===== src/rtl/axi_lite_port_arbiter.sv =====
// N-port round-robin request arbiter driving a single AXI4-Lite master.
// One transaction in flight; the response pulses back to the owning port.
module axi_lite_port_arbiter #(
    parameter  int NUM_PORTS = 2,
    parameter  int ADDR_W    = 32,
    parameter  int DATA_W    = 32,
    localparam int STRB_W    = DATA_W / 8
) (
    input  logic                          clk,
    input  logic                          rstn,
    input  logic [NUM_PORTS-1:0]          req_valid,
    output logic [NUM_PORTS-1:0]          req_ready,
    input  logic [NUM_PORTS-1:0]          req_mode,
    input  logic [NUM_PORTS*ADDR_W-1:0]   req_addr,
    input  logic [NUM_PORTS*DATA_W-1:0]   req_wdata,
    input  logic [NUM_PORTS*STRB_W-1:0]   req_wstrb,
    output logic [NUM_PORTS-1:0]          resp_valid,
    output logic [DATA_W-1:0]             resp_data,
    output logic                          resp_err,
    output logic [ADDR_W-1:0]             axi_araddr,
    output logic [2:0]                    axi_arprot,
    output logic                          axi_arvalid,
    input  logic                          axi_arready,
    input  logic [DATA_W-1:0]             axi_rdata,
    input  logic [1:0]                    axi_rresp,
    input  logic                          axi_rvalid,
    output logic                          axi_rready,
    output logic [ADDR_W-1:0]             axi_awaddr,
    output logic [2:0]                    axi_awprot,
    output logic                          axi_awvalid,
    input  logic                          axi_awready,
    output logic [DATA_W-1:0]             axi_wdata,
    output logic [STRB_W-1:0]             axi_wstrb,
    output logic                          axi_wvalid,
    input  logic                          axi_wready,
    input  logic [1:0]                    axi_bresp,
    input  logic                          axi_bvalid,
    output logic                          axi_bready
);
    localparam int IDX_W = $clog2(NUM_PORTS);

    typedef enum logic [2:0] {IDLE, RD_ADDR, RD_DATA, WR_REQ, WR_RESP} state_t;

    state_t                           state;
    logic [IDX_W-1:0]                 last_grant, owner, grant_idx;
    logic [IDX_W:0]                   scan;
    logic                             grant_any, aw_done, w_done, aw_hs, w_hs;
    logic [NUM_PORTS-1:0][ADDR_W-1:0] port_addr;
    logic [NUM_PORTS-1:0][DATA_W-1:0] port_wdata;
    logic [NUM_PORTS-1:0][STRB_W-1:0] port_wstrb;

    for (genvar i = 0; i < NUM_PORTS; i++) begin : g_port
        assign port_addr[i]  = req_addr[i*ADDR_W +: ADDR_W];
        assign port_wdata[i] = req_wdata[i*DATA_W +: DATA_W];
        assign port_wstrb[i] = req_wstrb[i*STRB_W +: STRB_W];
    end

    // Scan ports last_grant+1 .. last_grant+NUM_PORTS (mod NUM_PORTS), first valid wins.
    always_comb begin
        req_ready = '0;
        grant_idx = '0;
        grant_any = 1'b0;
        scan      = '0;
        if (state == IDLE) begin
            for (int k = 1; k <= NUM_PORTS; k++) begin
                scan = {1'b0, last_grant} + (IDX_W+1)'(k);
                if (scan >= (IDX_W+1)'(NUM_PORTS))
                    scan = scan - (IDX_W+1)'(NUM_PORTS);
                if (!grant_any && req_valid[scan[IDX_W-1:0]]) begin
                    grant_any = 1'b1;
                    grant_idx = scan[IDX_W-1:0];
                end
            end
        end
        if (grant_any)
            req_ready[grant_idx] = 1'b1;
    end

    assign aw_hs = axi_awvalid & axi_awready;
    assign w_hs  = axi_wvalid & axi_wready;

    always_ff @(posedge clk) begin
        if (!rstn) begin
            state       <= IDLE;
            last_grant  <= IDX_W'(NUM_PORTS-1);
            owner       <= '0;
            aw_done     <= 1'b0;
            w_done      <= 1'b0;
            axi_araddr  <= '0;
            axi_arprot  <= '0;
            axi_arvalid <= 1'b0;
            axi_rready  <= 1'b0;
            axi_awaddr  <= '0;
            axi_awprot  <= '0;
            axi_awvalid <= 1'b0;
            axi_wdata   <= '0;
            axi_wstrb   <= '0;
            axi_wvalid  <= 1'b0;
            axi_bready  <= 1'b0;
            resp_valid  <= '0;
            resp_data   <= '0;
            resp_err    <= 1'b0;
        end else begin
            resp_valid <= '0;
            case (state)
                IDLE: if (grant_any) begin
                    owner      <= grant_idx;
                    last_grant <= grant_idx;
                    if (req_mode[grant_idx]) begin
                        axi_awaddr  <= port_addr[grant_idx];
                        axi_awprot  <= 3'b000;
                        axi_wdata   <= port_wdata[grant_idx];
                        axi_wstrb   <= port_wstrb[grant_idx];
                        axi_awvalid <= 1'b1;
                        axi_wvalid  <= 1'b1;
                        aw_done     <= 1'b0;
                        w_done      <= 1'b0;
                        state       <= WR_REQ;
                    end else begin
                        axi_araddr  <= port_addr[grant_idx];
                        axi_arprot  <= 3'b000;
                        axi_arvalid <= 1'b1;
                        state       <= RD_ADDR;
                    end
                end
                RD_ADDR: if (axi_arready) begin
                    axi_arvalid <= 1'b0;
                    axi_rready  <= 1'b1;
                    state       <= RD_DATA;
                end
                RD_DATA: if (axi_rvalid) begin
                    axi_rready        <= 1'b0;
                    resp_data         <= axi_rdata;
                    resp_err          <= |axi_rresp;
                    resp_valid[owner] <= 1'b1;
                    state             <= IDLE;
                end
                WR_REQ: begin
                    if (aw_hs) begin
                        axi_awvalid <= 1'b0;
                        aw_done     <= 1'b1;
                    end
                    if (w_hs) begin
                        axi_wvalid <= 1'b0;
                        w_done     <= 1'b1;
                    end
                    // Count this cycle's handshakes so bready rises on the completing edge.
                    if ((aw_done | aw_hs) && (w_done | w_hs)) begin
                        axi_bready <= 1'b1;
                        state      <= WR_RESP;
                    end
                end
                WR_RESP: if (axi_bvalid) begin
                    axi_bready        <= 1'b0;
                    resp_data         <= '0;
                    resp_err          <= |axi_bresp;
                    resp_valid[owner] <= 1'b1;
                    state             <= IDLE;
                end
                default: state <= IDLE;
            endcase
        end
    end
endmodule


===== config.mk =====
export PLATFORM = asap7
export DESIGN_NAME = axi_lite_port_arbiter
export DESIGN_NICKNAME = d
export VERILOG_FILES = /design/src/rtl/axi_lite_port_arbiter.sv
export SDC_FILE = /design/constraint.sdc
export NUM_CORES = 1
export LEC_CHECK = 0
export ABC_AREA = 0
export BUFFER_PORTS_ARGS = -buffer_cell BUFx2_ASAP7_75t_R
export CAP_MARGIN = 20
export CORE_UTILIZATION = 40
export CORNER = BC
export CTS_BUF_LIST = BUFx4_ASAP7_75t_R BUFx8_ASAP7_75t_R BUFx16f_ASAP7_75t_R
export DETAILED_ROUTE_END_ITERATION = 6
export PLACE_DENSITY = 0.8
export SYNTH_ARGS = -nofsm -noshare
export SYNTH_HDL_FRONTEND = slang
export SYNTH_SLANG_ARGS = --single-unit

===== constraint.sdc =====
# times in ps, capacitances in fF
create_clock -name clk -period 537 [get_ports clk]
set_clock_uncertainty 20 [all_clocks]
set_input_delay 161.1 -clock clk [delete_from_list [all_inputs] [get_ports clk]]
set_output_delay 161.1 -clock clk [all_outputs]
set_load 2 [all_outputs]

# [Word level (Yosys, flattened, before mapping)]
# Index checks and enable logic that the tools add are counted.
[classes] mux=66 addsub=4 n_bitwise=5 magnitude_cmp=8 n_eq_ne=13 reduce_logical=23
[op_table] operator="32-bit two-way mux" n=6
[op_table] operator="32-bit case mux with 2 select lines" n=1
[op_table] operator="1-bit two-way mux" n=36
[op_table] operator="2-bit != test (second input constant)" n=8
[op_table] operator="1-bit case mux with 2 select lines" n=8
[op_table] operator="3-bit two-way mux" n=5
[op_table] operator="3-bit case mux with 5 select lines" n=1
[op_table] operator="3-bit AND reduction" n=5
[op_table] operator="4-bit AND reduction" n=3
[op_table] operator="2-bit nonzero test" n=5
[op_table] operator="1-bit by 2-bit < comparator with 1-bit output (second input constant)" n=4
[op_table] operator="2-bit two-way mux" n=4
[op_table] operator="4-bit two-way mux" n=2
[op_table] operator="3-bit by 2-bit equality test with 1-bit output (second input constant)" n=2
[op_table] operator="5-bit AND reduction" n=1
[op_table] operator="2-bit greater-or-equal comparator (second input constant)" n=2
[op_table] operator="1-bit logical AND" n=4
[op_table] operator="2-bit case mux with 2 select lines" n=1
[op_table] operator="2-bit OR reduction" n=2
[op_table] operator="3-bit by 1-bit equality test with 1-bit output (second input constant)" n=1
[op_table] operator="3-bit equality test (second input constant)" n=1
[op_table] operator="3-bit logical NOT" n=1
[op_table] operator="1-bit by 1-bit adder with 2-bit output (second input constant)" n=1
[op_table] operator="1-bit by 2-bit adder with 2-bit output (second input constant)" n=1
[op_table] operator="other kinds (9)" n=14
[totals] out_inout_bits=148 ff_bits=147

# [Depth between registers and ports, before layout]
# Gate-level depths: netlist (run 1).
[logic_depth] depth_word=17 ltp_mapped=9 mapped_depth_nobuf=6

# [Least setup slack after synthesis (run 1)]
# Ideal clock, no wire load.
[synth_path] kind="in2out" from="input req_valid[1]" to="output req_ready[1]" required_time_ps=355.9 slack_ps=115.5 arrival_ps=240.4 stages=5 path_cell_list="INVx1 > AO211x2 > INVx2 > BUFx2 > BUFx2"
[synth_between] elab_chain_cells=13
[synth_rtl] element="from (decl)" line="11" source="input logic [NUM_PORTS-1:0] req_valid,"
[synth_rtl] element="1-bit two-way mux (not written as such) (2 in a row)" line="69" source="if (!grant_any && req_valid[scan[IDX_W-1:0]]) begin"
[synth_rtl] element="1-bit two-way mux" line="69"
[synth_rtl] element="1-bit two-way mux" line="64" source="if (state == IDLE) begin"
[synth_rtl] element="1-bit logical NOT" line="69"
[synth_rtl] element="1-bit logical AND" line="69"
[synth_rtl] element="1-bit two-way mux *" line="69"
[synth_rtl] element="1-bit two-way mux *" line="64"
[synth_rtl] element="net grant_idx" line="45" source="logic [IDX_W-1:0] last_grant, owner, grant_idx;"
[synth_rtl] element="1-bit by 2-bit < comparator with 1-bit output (not written as such) or 1-bit greater-or-equal comparator (tied branches)" line="76" source="req_ready[grant_idx] = 1'b1;"
[synth_rtl] element="1-bit logical AND (not written as such)" line="76"
[synth_rtl] element="1-bit two-way mux (not written as such)" line="76"
[synth_rtl] element="1-bit demux with 1-bit select *" line="76"
[synth_rtl] element="2-bit two-way mux *" line="75" source="if (grant_any)"
[synth_rtl] element="to (decl)" line="12" source="output logic [NUM_PORTS-1:0] req_ready,"
# The timed path passes the listed nets; every way through them passes the cells marked *. The select of a mux whose other input is x is not followed.

# [Final worst setup path (run 1)]
[layout_path] from="input req_valid[1]" to="output req_ready[1]"
[layout_between] elab_chain_cells=13
[layout_rtl] element="1-bit two-way mux (not written as such) (2 in a row)" line="69"
[layout_rtl] element="1-bit two-way mux" line="69"
[layout_rtl] element="1-bit two-way mux" line="64"
[layout_rtl] element="1-bit logical NOT" line="69"
[layout_rtl] element="1-bit logical AND" line="69"
[layout_rtl] element="1-bit two-way mux" line="69"
[layout_rtl] element="1-bit two-way mux" line="64"
[layout_rtl] element="1-bit by 2-bit < comparator with 1-bit output (not written as such) or 1-bit greater-or-equal comparator (tied branches)" line="76"
[layout_rtl] element="1-bit logical AND (not written as such)" line="76"
[layout_rtl] element="1-bit two-way mux (not written as such)" line="76"
[layout_rtl] element="1-bit demux with 1-bit select" line="76"
[layout_rtl] element="2-bit two-way mux *" line="75"
# Every way passes the cells marked *; elsewhere a longest branch is shown, timed or not. The select of a mux whose other input is x is not followed.

==> impl_results.html, run 1 <==
<table>
<tr><th>Metric</th><th>Value</th></tr>
<tr><th colspan="2">Drt</th></tr>
<tr><td>Vias</td><td>slightly above 8000</td></tr>
<tr><td>Detail Route Antenna Nets</td><td>0</td></tr>
<tr><td>Post-Route WL</td><td>~2500 um</td></tr>
<tr><td>Number of iterations in the first detailed-routing pass</td><td>4</td></tr>
<tr><td>Count of unresolved DRC violations after routing</td><td>0</td></tr>
<tr><td>Detailed Route Iter0 Violations</td><td>274</td></tr>
<tr><td>Vias per inst</td><td>6.36</td></tr>
<tr><td>WL/cell</td><td>between 1.5 and 2 um</td></tr>
<tr><th colspan="2">Finish</th></tr>
<tr><td>Final core utilization</td><td>0.522</td></tr>
<tr><td>Footprint of the multi-input gates</td><td>48.5 um2</td></tr>
<tr><td>Signed area change from the synthesized netlist to the final layout</td><td>27.8%</td></tr>
<tr><td>Count of fill cells added during filler insertion</td><td>1330</td></tr>
<tr><td>Count of antenna diodes in the layout</td><td>0</td></tr>
<tr><td>Sequential Area</td><td>42.9 um2</td></tr>
<tr><td>Total Nets Final</td><td>1341</td></tr>
<tr><td>Fraction of final layout cells sized beyond drive strength 1</td><td>0.504</td></tr>
<tr><th colspan="2">Global route</th></tr>
<tr><td>Pin count of the biggest net entering global routing</td><td>75</td></tr>
<tr><td>Total global routing overflow</td><td>0</td></tr>
<tr><td>GRT Resource Usage Total</td><td>0.0899</td></tr>
<tr><td>Number of global-route vias before repair</td><td>8143</td></tr>
<tr><td>First-pass GRT wire length</td><td>3860 um</td></tr>
<tr><th colspan="2">Worst setup path</th></tr>
<tr><td>Startpoint type of the worst setup path</td><td>input port</td></tr>
<tr><td>Cells along the critical path</td><td>BUFx2, INVx1, AO211x2, INVx2, BUFx2</td></tr>
<tr><td>Critical Path Fanout Max</td><td>5</td></tr>
<tr><td>Slowest cell on the critical path</td><td>AO211x2</td></tr>
<tr><td>Required time reported for the critical path endpoint</td><td>356 ps</td></tr>
<tr><td>Library cell appearing most often on the critical path</td><td>BUFx2</td></tr>
<tr><td>Signal arrival time at the worst endpoint</td><td>237 ps</td></tr>
<tr><td>Critical Path Sink Type</td><td>output port</td></tr>
<tr><td>Path depth of the worst reg2reg path</td><td>7</td></tr>
<tr><td>CP bufs+invs</td><td>4</td></tr>
<tr><td>Path length in cells of the critical path</td><td>5</td></tr>
<tr><td>Cell family with the largest share of critical-path delay</td><td>buffers and inverters</td></tr>
<tr><td>Highest cell delay on the worst timing path</td><td>24 ps</td></tr>
<tr><td>Type of the worst setup path</td><td>input port to output port</td></tr>
<tr><th colspan="2">Timing</th></tr>
<tr><td>Max Slew Vio Count</td><td>0</td></tr>
<tr><td>Final hold viol count</td><td>0</td></tr>
<tr><td>RSZ-0062 raised after global routing</td><td>false</td></tr>
<tr><td>Sum Neg Setup Slack</td><td>0 ps</td></tr>
<tr><td>Final cycle utilization of the critical path</td><td>0.779</td></tr>
<tr><td>Slew at the pin with the worst max-slew slack</td><td>between 200 and 250 ps</td></tr>
<tr><td>Max Clock Freq</td><td>2390 MHz</td></tr>
<tr><td>Worst-case headroom to the max-slew limit</td><td>0.356</td></tr>
<tr><td>Final worst-path setup slack</td><td>119 ps</td></tr>
<tr><td>Worst hold slack</td><td>~17 ps</td></tr>
<tr><td>Min Clock Period, post-route</td><td>around 420 ps</td></tr>
<tr><td>Setup violators final</td><td>0</td></tr>
<tr><th colspan="2">Die</th></tr>
<tr><td>Number of ports placed on the die boundary</td><td>331</td></tr>
<tr><td>Height of the chip</td><td>18.2 um</td></tr>
<tr><td># rows</td><td>59</td></tr>
<tr><td>Core Area</td><td>257 um2</td></tr>
<tr><td>Initial core utilization</td><td>0.408</td></tr>
<tr><td>Floorplan die area</td><td>331 um2</td></tr>
<tr><td>Width of the die</td><td>18.2 um</td></tr>
<tr><th colspan="2">Power and ir drop</th></tr>
<tr><td>Share of total power in combinational logic</td><td>0.385</td></tr>
<tr><td>Clock Power Share</td><td>0.263</td></tr>
<tr><td>Net switching fraction of the power</td><td>0.341</td></tr>
<tr><td>Power Internal</td><td>1340 uW</td></tr>
<tr><td>Net switching component of the power</td><td>around 690 uW</td></tr>
<tr><td>Power after layout</td><td>2030 uW</td></tr>
<tr><td>Sequential Power Share</td><td>0.351</td></tr>
<tr><td>Worst voltage drop across the vdd grid</td><td>around 5000 uV</td></tr>
<tr><td>Static leakage</td><td>0.0843 uW</td></tr>
<tr><td>Power per standard cell area</td><td>15200 nW/um2</td></tr>
<tr><th colspan="2">Clock network</th></tr>
<tr><td>Quantity of gates resized following cts</td><td>0</td></tr>
<tr><td>Hold_buf cts</td><td>0</td></tr>
<tr><td>Clk Tree Root Cell</td><td>BUFx4</td></tr>
<tr><td>TritonCTS clock tree</td><td>built</td></tr>
<tr><td>Number of buffers created by CTS</td><td>17</td></tr>
<tr><td>Max H-tree Level</td><td>4</td></tr>
<tr><td>Clock latency reported for the late side of the worst-skew pair</td><td>78 ps</td></tr>
<tr><td>Clock-pin transition on the worst setup and hold timing paths</td><td>11 ps</td></tr>
<tr><td>Bufs on Longest Clock Path</td><td>2</td></tr>
<tr><td>Setup fix buffers added after clock tree synthesis</td><td>0</td></tr>
<tr><td>Clk sink count</td><td>147</td></tr>
<tr><th colspan="2">Synthesis</th></tr>
<tr><td>Post-synthesis xor/xnor area fraction</td><td>0</td></tr>
<tr><td>Part of the Yosys area used for sequential elements</td><td>0.408</td></tr>
<tr><td>Area fraction of the dominant cell type after synthesis</td><td>0.408</td></tr>
<tr><td>Number of standard cells after synthesis</td><td>872</td></tr>
<tr><td>Flops &amp; latches, synth</td><td>147</td></tr>
<tr><td>Async set-or-reset flop fraction in the synthesized netlist</td><td>0</td></tr>
<tr><td>Cells taking the most area after synthesis</td><td>DFFHQNx1 41%, OA211x2 12%, NAND2x1 8.9%</td></tr>
<tr><td>Number of library cell types mapped by synthesis</td><td>28</td></tr>
<tr><td>Average cell area after synthesis</td><td>0.120 um2</td></tr>
<tr><td>Commonest cells in the netlist</td><td>152 x INVx1, 147 x DFFHQNx1, 107 x NAND2x1, 107 x OA211x2, 74 x AO21x1</td></tr>
<tr><td>Dominant combinational cell family by area after synthesis</td><td>compound AO/OA/AOI/OAI gates</td></tr>
<tr><td>Share of synthesized cell area in full adder, half adder and majority cells</td><td>0</td></tr>
<tr><td>Syn. warnings</td><td>1</td></tr>
<tr><td>Most frequently used flop master after synthesis</td><td>DFFHQNx1</td></tr>
<tr><td>Top-count cell post-synth</td><td>INVx1</td></tr>
<tr><td>Compound-gate portion of the synthesized area</td><td>0.240</td></tr>
<tr><td>Cell taking the most area after synthesis</td><td>DFFHQNx1</td></tr>
<tr><td>Synthesized cell area</td><td>between 100 and 150 um2</td></tr>
<tr><td>Simple logic cell fraction of the synthesized area</td><td>0.222</td></tr>
<tr><th colspan="2">Flow run</th></tr>
<tr><td>Max-capacitance violation count</td><td>0</td></tr>
<tr><th colspan="2">Min path</th></tr>
<tr><td>Cells on Worst Hold Path</td><td>1</td></tr>
<tr><td>Kind of path behind the tightest hold check</td><td>flop to flop</td></tr>
<tr><th colspan="2">Place</th></tr>
<tr><td>Routability Congestion</td><td>0.576</td></tr>
<tr><td>Placement-stage worst setup slack</td><td>roughly 100 ps</td></tr>
<tr><td>Number of buffers inserted by port buffering</td><td>about 320</td></tr>
<tr><td>Final HPWL from detailed placement</td><td>around 1900 um</td></tr>
<tr><th colspan="2">Status</th></tr>
<tr><td>Outcome</td><td>finished clean</td></tr>
</table>
## layout make-up
class | instances | share of cell area
Clock inverter | 14 | 0.0156
Sequential cell | 147 | 0.319
Clock buffer | 18 | 0.0403
Multi-Input combinational cell | 498 | 0.361
Tie cell | 6 | 0.00196
Timing Repair Buffer | 335 | 0.186
Inverter | 153 | 0.0500
Tap cell | 118 | 0.0256
## cells by family (layout without fill, tap and decap cells)
logic type             after synthesis  after routing
and+or+nand+nor                    263            263
AOI/OAI and AO/OA                  235            235
buffers and inverters              226            520
DFF                                147            147
other                                1              6
## layer usage
layer	track usage	wire length [um]	share of wire	vias up
M1	-	-	-	3376
M2	0.191	915	0.37	4075
M3	0.161	1050	0.42	560
M4	0.0562	365	0.15	182
M5	0.0371	162	0.065	0
M6	0	0	0	0
M7	0	0	0	-
## worst paths after layout
path	endpoint	slack, ps	startpoint
hold / removal	resp_valid[0]	17	owner
setup reg to reg	axi_wdata[10]	218	state[0]
setup / recovery	req_ready[1]	119	req_valid[1]
hold reg to reg	resp_valid[0]	17	owner
## power by group through the flow
stage / logic (uW) / clock network [uW] / registers, uW
6_report: 784 / 536 / 714
5_1_grt: 825 / 556 / 721
4_1_cts: 788 / 543 / 715
3_5_place_dp: 785 / 0 / 727
3_3_place_gp: 777 / 0 / 728
2_1_floorplan: 637 / 0 / 712
## flip-flops by register name, summed over array words and instances (netlist names)
register / cells
resp_data: 32
axi_bready: 1
axi_awaddr: 32
w_done: 1
resp_valid: 2
state: 3
owner: 1
resp_err: 1
axi_arvalid: 1
last_grant: 1
axi_wvalid: 1
axi_rready: 1
axi_wdata: 32
axi_awvalid: 1
axi_wstrb: 4
aw_done: 1
axi_araddr: 32
## per-stage QoR
stage / area, um2 / instances
final: 134 / 1289
after global routing: 134 / 1289
after CTS: 134 / 1289
after detailed placement: 127 / 1257
after global placement: 127 / 1257
after floorplan: 105 / 877
## layout by cell type (no fill, tap or decap)
cell          netlist  routed
CKINVDCx6p67        0       1
DFFHQNx1          147     147
BUFx3               9       5
CKINVDCx5p33        0       2
AO221x2             0       1
AO21x1             74      74
NAND3x2             1       1
AOI211x1            1       1
OA211x2           107     107
AND3x2              1       1
OR3x1               7       7
AND3x1             40      40
INVx8               0       1
NAND2x1           107     107
INVx5               0       4
INVx2               1       2
BUFx16f             0      16
BUFx4               0       1
AO211x2             1       1
AOI21x1             2       2
AND4x1              2       2
INVx3               0       2
NOR2x1             35      35
AOI22x1             1       1
BUFx8               0       1
TIELOx1             1       6
AOI221x1            3       3
OAI21x1             2       2
OA21x2             42      42
BUFx2              53     324
AO221x1             2       1
INVx1             152     152
INVx6               0       3
BUFx6f              4       6
AND2x2             69      69
OR5x1               1       1
Power figures use the tool's default switching activity.
==> run 2, diff against run 1 <==
ABC_AREA = 1   (was 0)
clock period = 385 ps   (was 537 ps; I/O delays follow)
==> impl_results.html, run 2 <==
<table>
<tr><th>Metric</th><th>Value</th></tr>
<tr><th colspan="2">Synthesis</th></tr>
<tr><td>Average cell area after synthesis</td><td>0.125 um2</td></tr>
<tr><td>Cells taking the most area after synthesis</td><td>DFFHQNx1 39%, AOI21x1 11%, AO21x1 8.1%</td></tr>
<tr><td>Commonest cells in the netlist</td><td>154 x INVx1, 147 x DFFHQNx1, 106 x AOI21x1, 102 x AO21x1, 75 x NOR2x1</td></tr>
<tr><td>Number of standard cells after synthesis</td><td>877</td></tr>
<tr><td>Flops &amp; latches, synth</td><td>147</td></tr>
<tr><td>Area fraction of the dominant cell type after synthesis</td><td>0.391</td></tr>
<tr><td>Cell taking the most area after synthesis</td><td>DFFHQNx1</td></tr>
<tr><td>Top-count cell post-synth</td><td>INVx1</td></tr>
<tr><td>Part of the Yosys area used for sequential elements</td><td>0.391</td></tr>
<tr><td>Most frequently used flop master after synthesis</td><td>DFFHQNx1</td></tr>
<tr><td>Syn. warnings</td><td>1</td></tr>
<tr><td>Async set-or-reset flop fraction in the synthesized netlist</td><td>0</td></tr>
<tr><td>Synthesized cell area</td><td>110 um2</td></tr>
<tr><td>Number of library cell types mapped by synthesis</td><td>25</td></tr>
<tr><th colspan="2">Worst setup path</th></tr>
<tr><td>Slowest cell on the critical path</td><td>DFFHQNx1</td></tr>
<tr><td>Critical Path Sink Type</td><td>output port</td></tr>
<tr><td>Reg-to-reg critical path startpoint</td><td>state[2]</td></tr>
<tr><td>Required time reported for the critical path endpoint</td><td>250 ps</td></tr>
<tr><td>Cells along the critical path</td><td>NAND3x1, NOR2x1, AND2x2, BUFx2</td></tr>
<tr><td>Highest cell delay on the worst timing path</td><td>58 ps</td></tr>
<tr><td>Launch point of the critical path</td><td>state[2]</td></tr>
<tr><td>Signal arrival time at the worst endpoint</td><td>230 ps</td></tr>
<tr><td>Critical Path Fanout Max</td><td>7</td></tr>
<tr><td>Type of the worst setup path</td><td>flop to output port</td></tr>
<tr><td>Startpoint type of the worst setup path</td><td>flop</td></tr>
<tr><th colspan="2">Finish</th></tr>
<tr><td>Signed area change from the synthesized netlist to the final layout</td><td>27.9%</td></tr>
<tr><td>Count of antenna diodes in the layout</td><td>0</td></tr>
<tr><td>Total Nets Final</td><td>1350</td></tr>
<tr><td>Most frequent cells in the layout</td><td>324 x BUFx2, 153 x INVx1, 147 x DFFHQNx1</td></tr>
<tr><td>Most common cell after layout, fill and taps aside</td><td>BUFx2</td></tr>
<tr><td>Fraction of final layout cells sized beyond drive strength 1</td><td>0.360</td></tr>
<tr><th colspan="2">Drt</th></tr>
<tr><td>Detailed Route Iter0 Violations</td><td>approximately 150</td></tr>
<tr><td>Count of unresolved DRC violations after routing</td><td>0</td></tr>
<tr><td>Post-Route WL</td><td>2530 um</td></tr>
<tr><td>Number of iterations in the first detailed-routing pass</td><td>4</td></tr>
<tr><td>WL/cell</td><td>around 1.9 um</td></tr>
<tr><td>Vias per inst</td><td>6.42</td></tr>
<tr><td>Vias</td><td>8359</td></tr>
<tr><td>Detail Route Antenna Nets</td><td>0</td></tr>
<tr><th colspan="2">Timing</th></tr>
<tr><td>RSZ-0062 raised after global routing</td><td>false</td></tr>
<tr><td>Max Clock Freq</td><td>2740 MHz</td></tr>
<tr><td>Worst-case headroom to the max-slew limit</td><td>0.212</td></tr>
<tr><td>Final cycle utilization of the critical path</td><td>0.948</td></tr>
<tr><td>Sum Neg Setup Slack</td><td>0 ps</td></tr>
<tr><td>Final hold viol count</td><td>0</td></tr>
<tr><td>Max Slew Vio Count</td><td>0</td></tr>
<tr><td>Min Clock Period, post-route</td><td>365 ps</td></tr>
<tr><td>Slew at the pin with the worst max-slew slack</td><td>between 200 and 300 ps</td></tr>
<tr><td>Setup violators final</td><td>0</td></tr>
<tr><th colspan="2">Clock network</th></tr>
<tr><td>Hold_buf cts</td><td>0</td></tr>
<tr><td>TritonCTS clock tree</td><td>built</td></tr>
<tr><td>Number of buffers created by CTS</td><td>17</td></tr>
<tr><td>Clk sink count</td><td>147</td></tr>
<tr><td>Clk Tree Root Cell</td><td>BUFx4</td></tr>
<tr><td>Max H-tree Level</td><td>4</td></tr>
<tr><td>Clock-pin transition on the worst setup and hold timing paths</td><td>around 16 ps</td></tr>
<tr><td>Clock latency reported for the late side of the worst-skew pair</td><td>78 ps</td></tr>
<tr><td>Setup fix buffers added after clock tree synthesis</td><td>0</td></tr>
<tr><td>Quantity of gates resized following cts</td><td>0</td></tr>
<tr><td>Bufs on Longest Clock Path</td><td>2</td></tr>
<tr><th colspan="2">Die</th></tr>
<tr><td># rows</td><td>61</td></tr>
<tr><td>Initial core utilization</td><td>0.403</td></tr>
<tr><td>Width of the die</td><td>18.6 um</td></tr>
<tr><td>Core Area</td><td>272 um2</td></tr>
<tr><td>Number of ports placed on the die boundary</td><td>approximately 330</td></tr>
<tr><td>Height of the chip</td><td>18.6 um</td></tr>
<tr><td>Floorplan die area</td><td>345 um2</td></tr>
<tr><th colspan="2">Place</th></tr>
<tr><td>Final HPWL from detailed placement</td><td>1920 um</td></tr>
<tr><td>Number of buffers inserted by port buffering</td><td>~320</td></tr>
<tr><td>Routability Congestion</td><td>0.562</td></tr>
<tr><th colspan="2">Global route</th></tr>
<tr><td>Pin count of the biggest net entering global routing</td><td>72</td></tr>
<tr><td>First-pass GRT wire length</td><td>3990 um</td></tr>
<tr><td>Number of global-route vias before repair</td><td>8195</td></tr>
<tr><td>GRT Resource Usage Total</td><td>0.0889</td></tr>
<tr><td>Total global routing overflow</td><td>0</td></tr>
<tr><th colspan="2">Power and ir drop</th></tr>
<tr><td>Net switching fraction of the power</td><td>0.370</td></tr>
<tr><td>Power per standard cell area</td><td>22400 nW/um2</td></tr>
<tr><td>Clock Power Share</td><td>0.261</td></tr>
<tr><td>Power after layout</td><td>around 3100 uW</td></tr>
<tr><td>Share of total power in combinational logic</td><td>0.399</td></tr>
<tr><td>Power Internal</td><td>1980 uW</td></tr>
<tr><td>Worst voltage drop across the vdd grid</td><td>roughly 7600 uV</td></tr>
<tr><td>Net switching component of the power</td><td>around 1200 uW</td></tr>
<tr><td>Sequential Power Share</td><td>0.340</td></tr>
<tr><td>Static leakage</td><td>a little under 0.08 uW</td></tr>
<tr><th colspan="2">Min path</th></tr>
<tr><td>Worst hold path startpoint</td><td>axi_araddr[23]</td></tr>
<tr><td>Kind of path behind the tightest hold check</td><td>flop to flop</td></tr>
<tr><th colspan="2">Flow run</th></tr>
<tr><td>Max-capacitance violation count</td><td>0</td></tr>
<tr><th colspan="2">Status</th></tr>
<tr><td>Outcome</td><td>finished clean</td></tr>
</table>
-- run 2: cell types whose count changed after synthesis, moves of 7 or more --
cell	change
AND2x2	-28
AO21x1	+28
AOI211x1	+37
AOI21x1	+104
BUFx2	-11
BUFx6f	+8
NAND2x1	-97
NOR2x1	+40
OA211x2	-107
OA21x2	-38
OAI21x1	+69
OR3x1	-7
-- run 2: layout make-up --
class / count / area, um2
fill: 1399 / 132
multi-input combinational: 502 / 53.6
sequential: 147 / 42.9
timing repair buffer: 339 / 25.3
inverter: 154 / 6.75
clock buffer: 23 / 6.65
tap: 122 / 3.56
clock inverter: 9 / 1.37
tie: 6 / 0.262
-- run 2: stage by stage --
step	std cells	setup WS (ps)	hold WS, ps	util	instance area [um2]
2_1_floorplan	882	30.9	15.1	-	110
3_3_place_gp	1270	45.6	16.0	0.486	132
3_5_place_dp	1270	45.9	16.2	0.486	132
4_1_cts	1302	21.1	16.5	0.516	140
5_1_grt	1302	13.4	16.6	0.516	140
6_report	1302	19.9	16.1	0.516	140
-- run 2: power groups by stage --
stage	combinational [uW]	sequential [uW]	clock (uW)
after floorplan	970	1070	0
after global routing	1330	1080	848
after CTS	1260	1070	827
after global placement	1250	1090	0
after detailed placement	1260	1090	0
final	1260	1070	819
-- run 2: logic make-up (layout without fill, tap and decap cells) --
group / count (synthesis) / count (layout) / synth area share
AOI/OAI and AO/OA: 324 / 324 / 0.337
other: 1 / 6 / 0.000399
and+or+nand+nor: 178 / 178 / 0.150
buffers and inverters: 227 / 525 / 0.122
DFF: 147 / 147 / 0.391
-- run 2: per-layer routing --
metal | vias to the layer above | global-route usage | wire [um]
M1 | 3399 | - | -
M2 | 4208 | 0.185 | 898
M3 | 538 | 0.162 | 1100
M4 | 214 | 0.0492 | 317
M5 | 0 | 0.0447 | 216
M6 | 0 | 0 | 0
M7 | - | 0 | 0
-- run 2: worst paths after layout --
| kind | to | slack, ps | cells after the start |
|---|---|---|---|
| setup / recovery | req_ready[0] | 20 | 4 |
| hold / removal | axi_araddr[23] | 16 | 1 |
| setup reg to reg | axi_awaddr[9] | 79 | 8 |
| hold reg to reg | axi_araddr[23] | 16 | 1 |
-- run 2: worst max-delay path: cells and delay by family (launching register included) --
kind	cells	cell delay, ps
and+or+nand+nor	3	75
DFF	1	58
buffers and inverters	1	15
==> run 3, diff against run 2 <==
clock period = 373 ps   (was 385 ps; I/O delays follow)
==> impl_results.html, run 3 (same netlist as run 2, synthesis figures left out) <==
<table>
<tr><th>Metric</th><th>Value</th></tr>
<tr><th colspan="2">Drt</th></tr>
<tr><td>Detail Route Antenna Nets</td><td>0</td></tr>
<tr><td>WL/cell</td><td>1.91 um</td></tr>
<tr><td>Count of unresolved DRC violations after routing</td><td>0</td></tr>
<tr><td>Vias per inst</td><td>6.37</td></tr>
<tr><td>Vias</td><td>8312</td></tr>
<tr><td>Number of iterations in the first detailed-routing pass</td><td>4</td></tr>
<tr><td>Post-Route WL</td><td>2500 um</td></tr>
<tr><td>Detailed Route Iter0 Violations</td><td>202</td></tr>
<tr><th colspan="2">Power and ir drop</th></tr>
<tr><td>Power per standard cell area</td><td>23300 nW/um2</td></tr>
<tr><td>Sequential Power Share</td><td>0.336</td></tr>
<tr><td>Clock Power Share</td><td>0.266</td></tr>
<tr><td>Power after layout</td><td>3280 uW</td></tr>
<tr><td>Share of total power in combinational logic</td><td>0.398</td></tr>
<tr><td>Power Internal</td><td>2090 uW</td></tr>
<tr><td>Net switching fraction of the power</td><td>0.365</td></tr>
<tr><td>Static leakage</td><td>0.0786 uW</td></tr>
<tr><td>Worst voltage drop across the vdd grid</td><td>8820 uV</td></tr>
<tr><td>Net switching component of the power</td><td>1200 uW</td></tr>
<tr><th colspan="2">Worst setup path</th></tr>
<tr><td>Path depth of the worst reg2reg path</td><td>8</td></tr>
<tr><td>R2R Path End</td><td>axi_awaddr[21]</td></tr>
<tr><td>Reg-to-reg critical path startpoint</td><td>state[2]</td></tr>
<tr><td>Critical Path Fanout Max</td><td>7</td></tr>
<tr><td>Signal arrival time at the worst endpoint</td><td>about 230 ps</td></tr>
<tr><td>Startpoint type of the worst setup path</td><td>flop</td></tr>
<tr><td>Critical Path Sink Type</td><td>output port</td></tr>
<tr><td>Type of the worst setup path</td><td>flop to output port</td></tr>
<tr><td>Required time reported for the critical path endpoint</td><td>between 200 and 250 ps</td></tr>
<tr><td>Register-to-register setup slack</td><td>approximately 87 ps</td></tr>
<tr><th colspan="2">Status</th></tr>
<tr><td>Outcome</td><td>finished clean</td></tr>
<tr><th colspan="2">Finish</th></tr>
<tr><td>Final core utilization</td><td>0.519</td></tr>
<tr><td>Final cell count without fillers</td><td>1305</td></tr>
<tr><td>Most frequent cells in the layout</td><td>324 x BUFx2, 153 x INVx1, 147 x DFFHQNx1</td></tr>
<tr><td>Fraction of final layout cells sized beyond drive strength 1</td><td>0.362</td></tr>
<tr><td>Total Nets Final</td><td>1353</td></tr>
<tr><td>Count of antenna diodes in the layout</td><td>0</td></tr>
<tr><td>Signed area change from the synthesized netlist to the final layout</td><td>28.6%</td></tr>
<tr><td>Most common cell after layout, fill and taps aside</td><td>BUFx2</td></tr>
<tr><th colspan="2">Die</th></tr>
<tr><td>Core Area</td><td>272 um2</td></tr>
<tr><td>Floorplan die area</td><td>345 um2</td></tr>
<tr><td>Initial core utilization</td><td>0.403</td></tr>
<tr><td>Width of the die</td><td>around 19 um</td></tr>
<tr><td># rows</td><td>61</td></tr>
<tr><td>Height of the chip</td><td>18.6 um</td></tr>
<tr><td>Number of ports placed on the die boundary</td><td>approximately 330</td></tr>
<tr><th colspan="2">Timing</th></tr>
<tr><td>Final hold viol count</td><td>0</td></tr>
<tr><td>Setup violators final</td><td>0</td></tr>
<tr><td>Max Clock Freq</td><td>2770 MHz</td></tr>
<tr><td>Max Slew Vio Count</td><td>0</td></tr>
<tr><td>Sum Neg Setup Slack</td><td>0 ps</td></tr>
<tr><td>Slew at the pin with the worst max-slew slack</td><td>around 250 ps</td></tr>
<tr><td>Min Clock Period, post-route</td><td>361 ps</td></tr>
<tr><td>Worst-case headroom to the max-slew limit</td><td>0.224</td></tr>
<tr><td>Final cycle utilization of the critical path</td><td>0.969</td></tr>
<tr><td>RSZ-0062 raised after global routing</td><td>false</td></tr>
<tr><th colspan="2">Place</th></tr>
<tr><td>Final HPWL from detailed placement</td><td>around 2000 um</td></tr>
<tr><td>Cell count after placement</td><td>1272</td></tr>
<tr><td>Routability Congestion</td><td>0.565</td></tr>
<tr><td>Number of buffers inserted by port buffering</td><td>324</td></tr>
<tr><th colspan="2">Clock network</th></tr>
<tr><td>Hold_buf cts</td><td>0</td></tr>
<tr><td>TritonCTS clock tree</td><td>built</td></tr>
<tr><td>Clk Tree Root Cell</td><td>BUFx4</td></tr>
<tr><td>Max H-tree Level</td><td>4</td></tr>
<tr><td>Clk sink count</td><td>between 100 and 150</td></tr>
<tr><td>Bufs on Longest Clock Path</td><td>2</td></tr>
<tr><td>Clock-pin transition on the worst setup and hold timing paths</td><td>11 ps</td></tr>
<tr><td>Clock latency reported for the late side of the worst-skew pair</td><td>77 ps</td></tr>
<tr><td>Number of buffers created by CTS</td><td>17</td></tr>
<tr><th colspan="2">Min path</th></tr>
<tr><td>Worst hold path startpoint</td><td>axi_araddr[15]</td></tr>
<tr><td>Terminating pin of the worst hold path</td><td>axi_araddr[15]</td></tr>
<tr><td>Kind of path behind the tightest hold check</td><td>flop to flop</td></tr>
<tr><td>Cells on Worst Hold Path</td><td>1</td></tr>
<tr><th colspan="2">Global route</th></tr>
<tr><td>GRT Resource Usage Total</td><td>0.0875</td></tr>
<tr><td>Number of global-route vias before repair</td><td>between 8000 and 9000</td></tr>
<tr><td>Pin count of the biggest net entering global routing</td><td>slightly above 70</td></tr>
<tr><td>First-pass GRT wire length</td><td>3930 um</td></tr>
<tr><td>Total global routing overflow</td><td>0</td></tr>
<tr><th colspan="2">Flow run</th></tr>
<tr><td>Max-capacitance violation count</td><td>0</td></tr>
</table>
[run 3: what timing repair did]
item	in CTS	in global routing
setup endpoints to repair	0	1
gates resized for setup	0	0
setup buffers	0	1
[run 3: metrics by stage]
stage,worst slack (ps),hold WS [ps],area (um2)
floorplan,26.1,15.1,110
CTS,1.31,16.5,141
finish,11.5,16.1,141
detailed placement,39.3,16.2,133
global route,2.99,17.2,141
global placement,38.3,16.0,133
[run 3: metal layers]
metal	GRT usage	vias up	wire, um
M1	-	3405	-
M2	0.184	4200	887
M3	0.164	498	1110
M4	0.0438	209	309
M5	0.0413	0	187
M6	0	0	0
M7	0	-	0
[run 3: area by class of cell]
type | count | area (um2)
Clock buffer | 24 | 7.12
Clock inverter | 8 | 1.22
Fill cell | 1426 | 131
Inverter | 154 | 6.75
Multi-Input combinational cell | 502 | 53.6
Sequential cell | 147 | 42.9
Tap cell | 122 | 3.56
Tie cell | 6 | 0.262
Timing Repair Buffer | 342 | 25.8
[run 3: worst max path at each step]
stage                    to  slack [ps]         start  cells past startpoint
2_1_floorplan  req_ready[1]          26  req_valid[1]                      6
3_3_place_gp   req_ready[1]          38  req_valid[1]                      6
3_5_place_dp   req_ready[1]          39  req_valid[1]                      6
4_1_cts        req_ready[1]           1      state[2]                      5
5_1_grt        req_ready[0]           3      state[2]                      4
6_report       req_ready[0]          12      state[2]                      4
[run 3: critical path, cell delays in order, from the launching register on]
cell      delay (ps)
DFFHQNx1          58
NAND3x1           30
NOR2x1            25
AND2x2            22
BUFx2             16
[run 3: power groups by stage]
stage,sequential [uW],clock [uW],combinational [uW]
2_1_floorplan,1110,0,1000
3_3_place_gp,1120,0,1290
3_5_place_dp,1120,0,1310
4_1_cts,1100,884,1310
5_1_grt,1110,904,1370
6_report,1100,873,1310
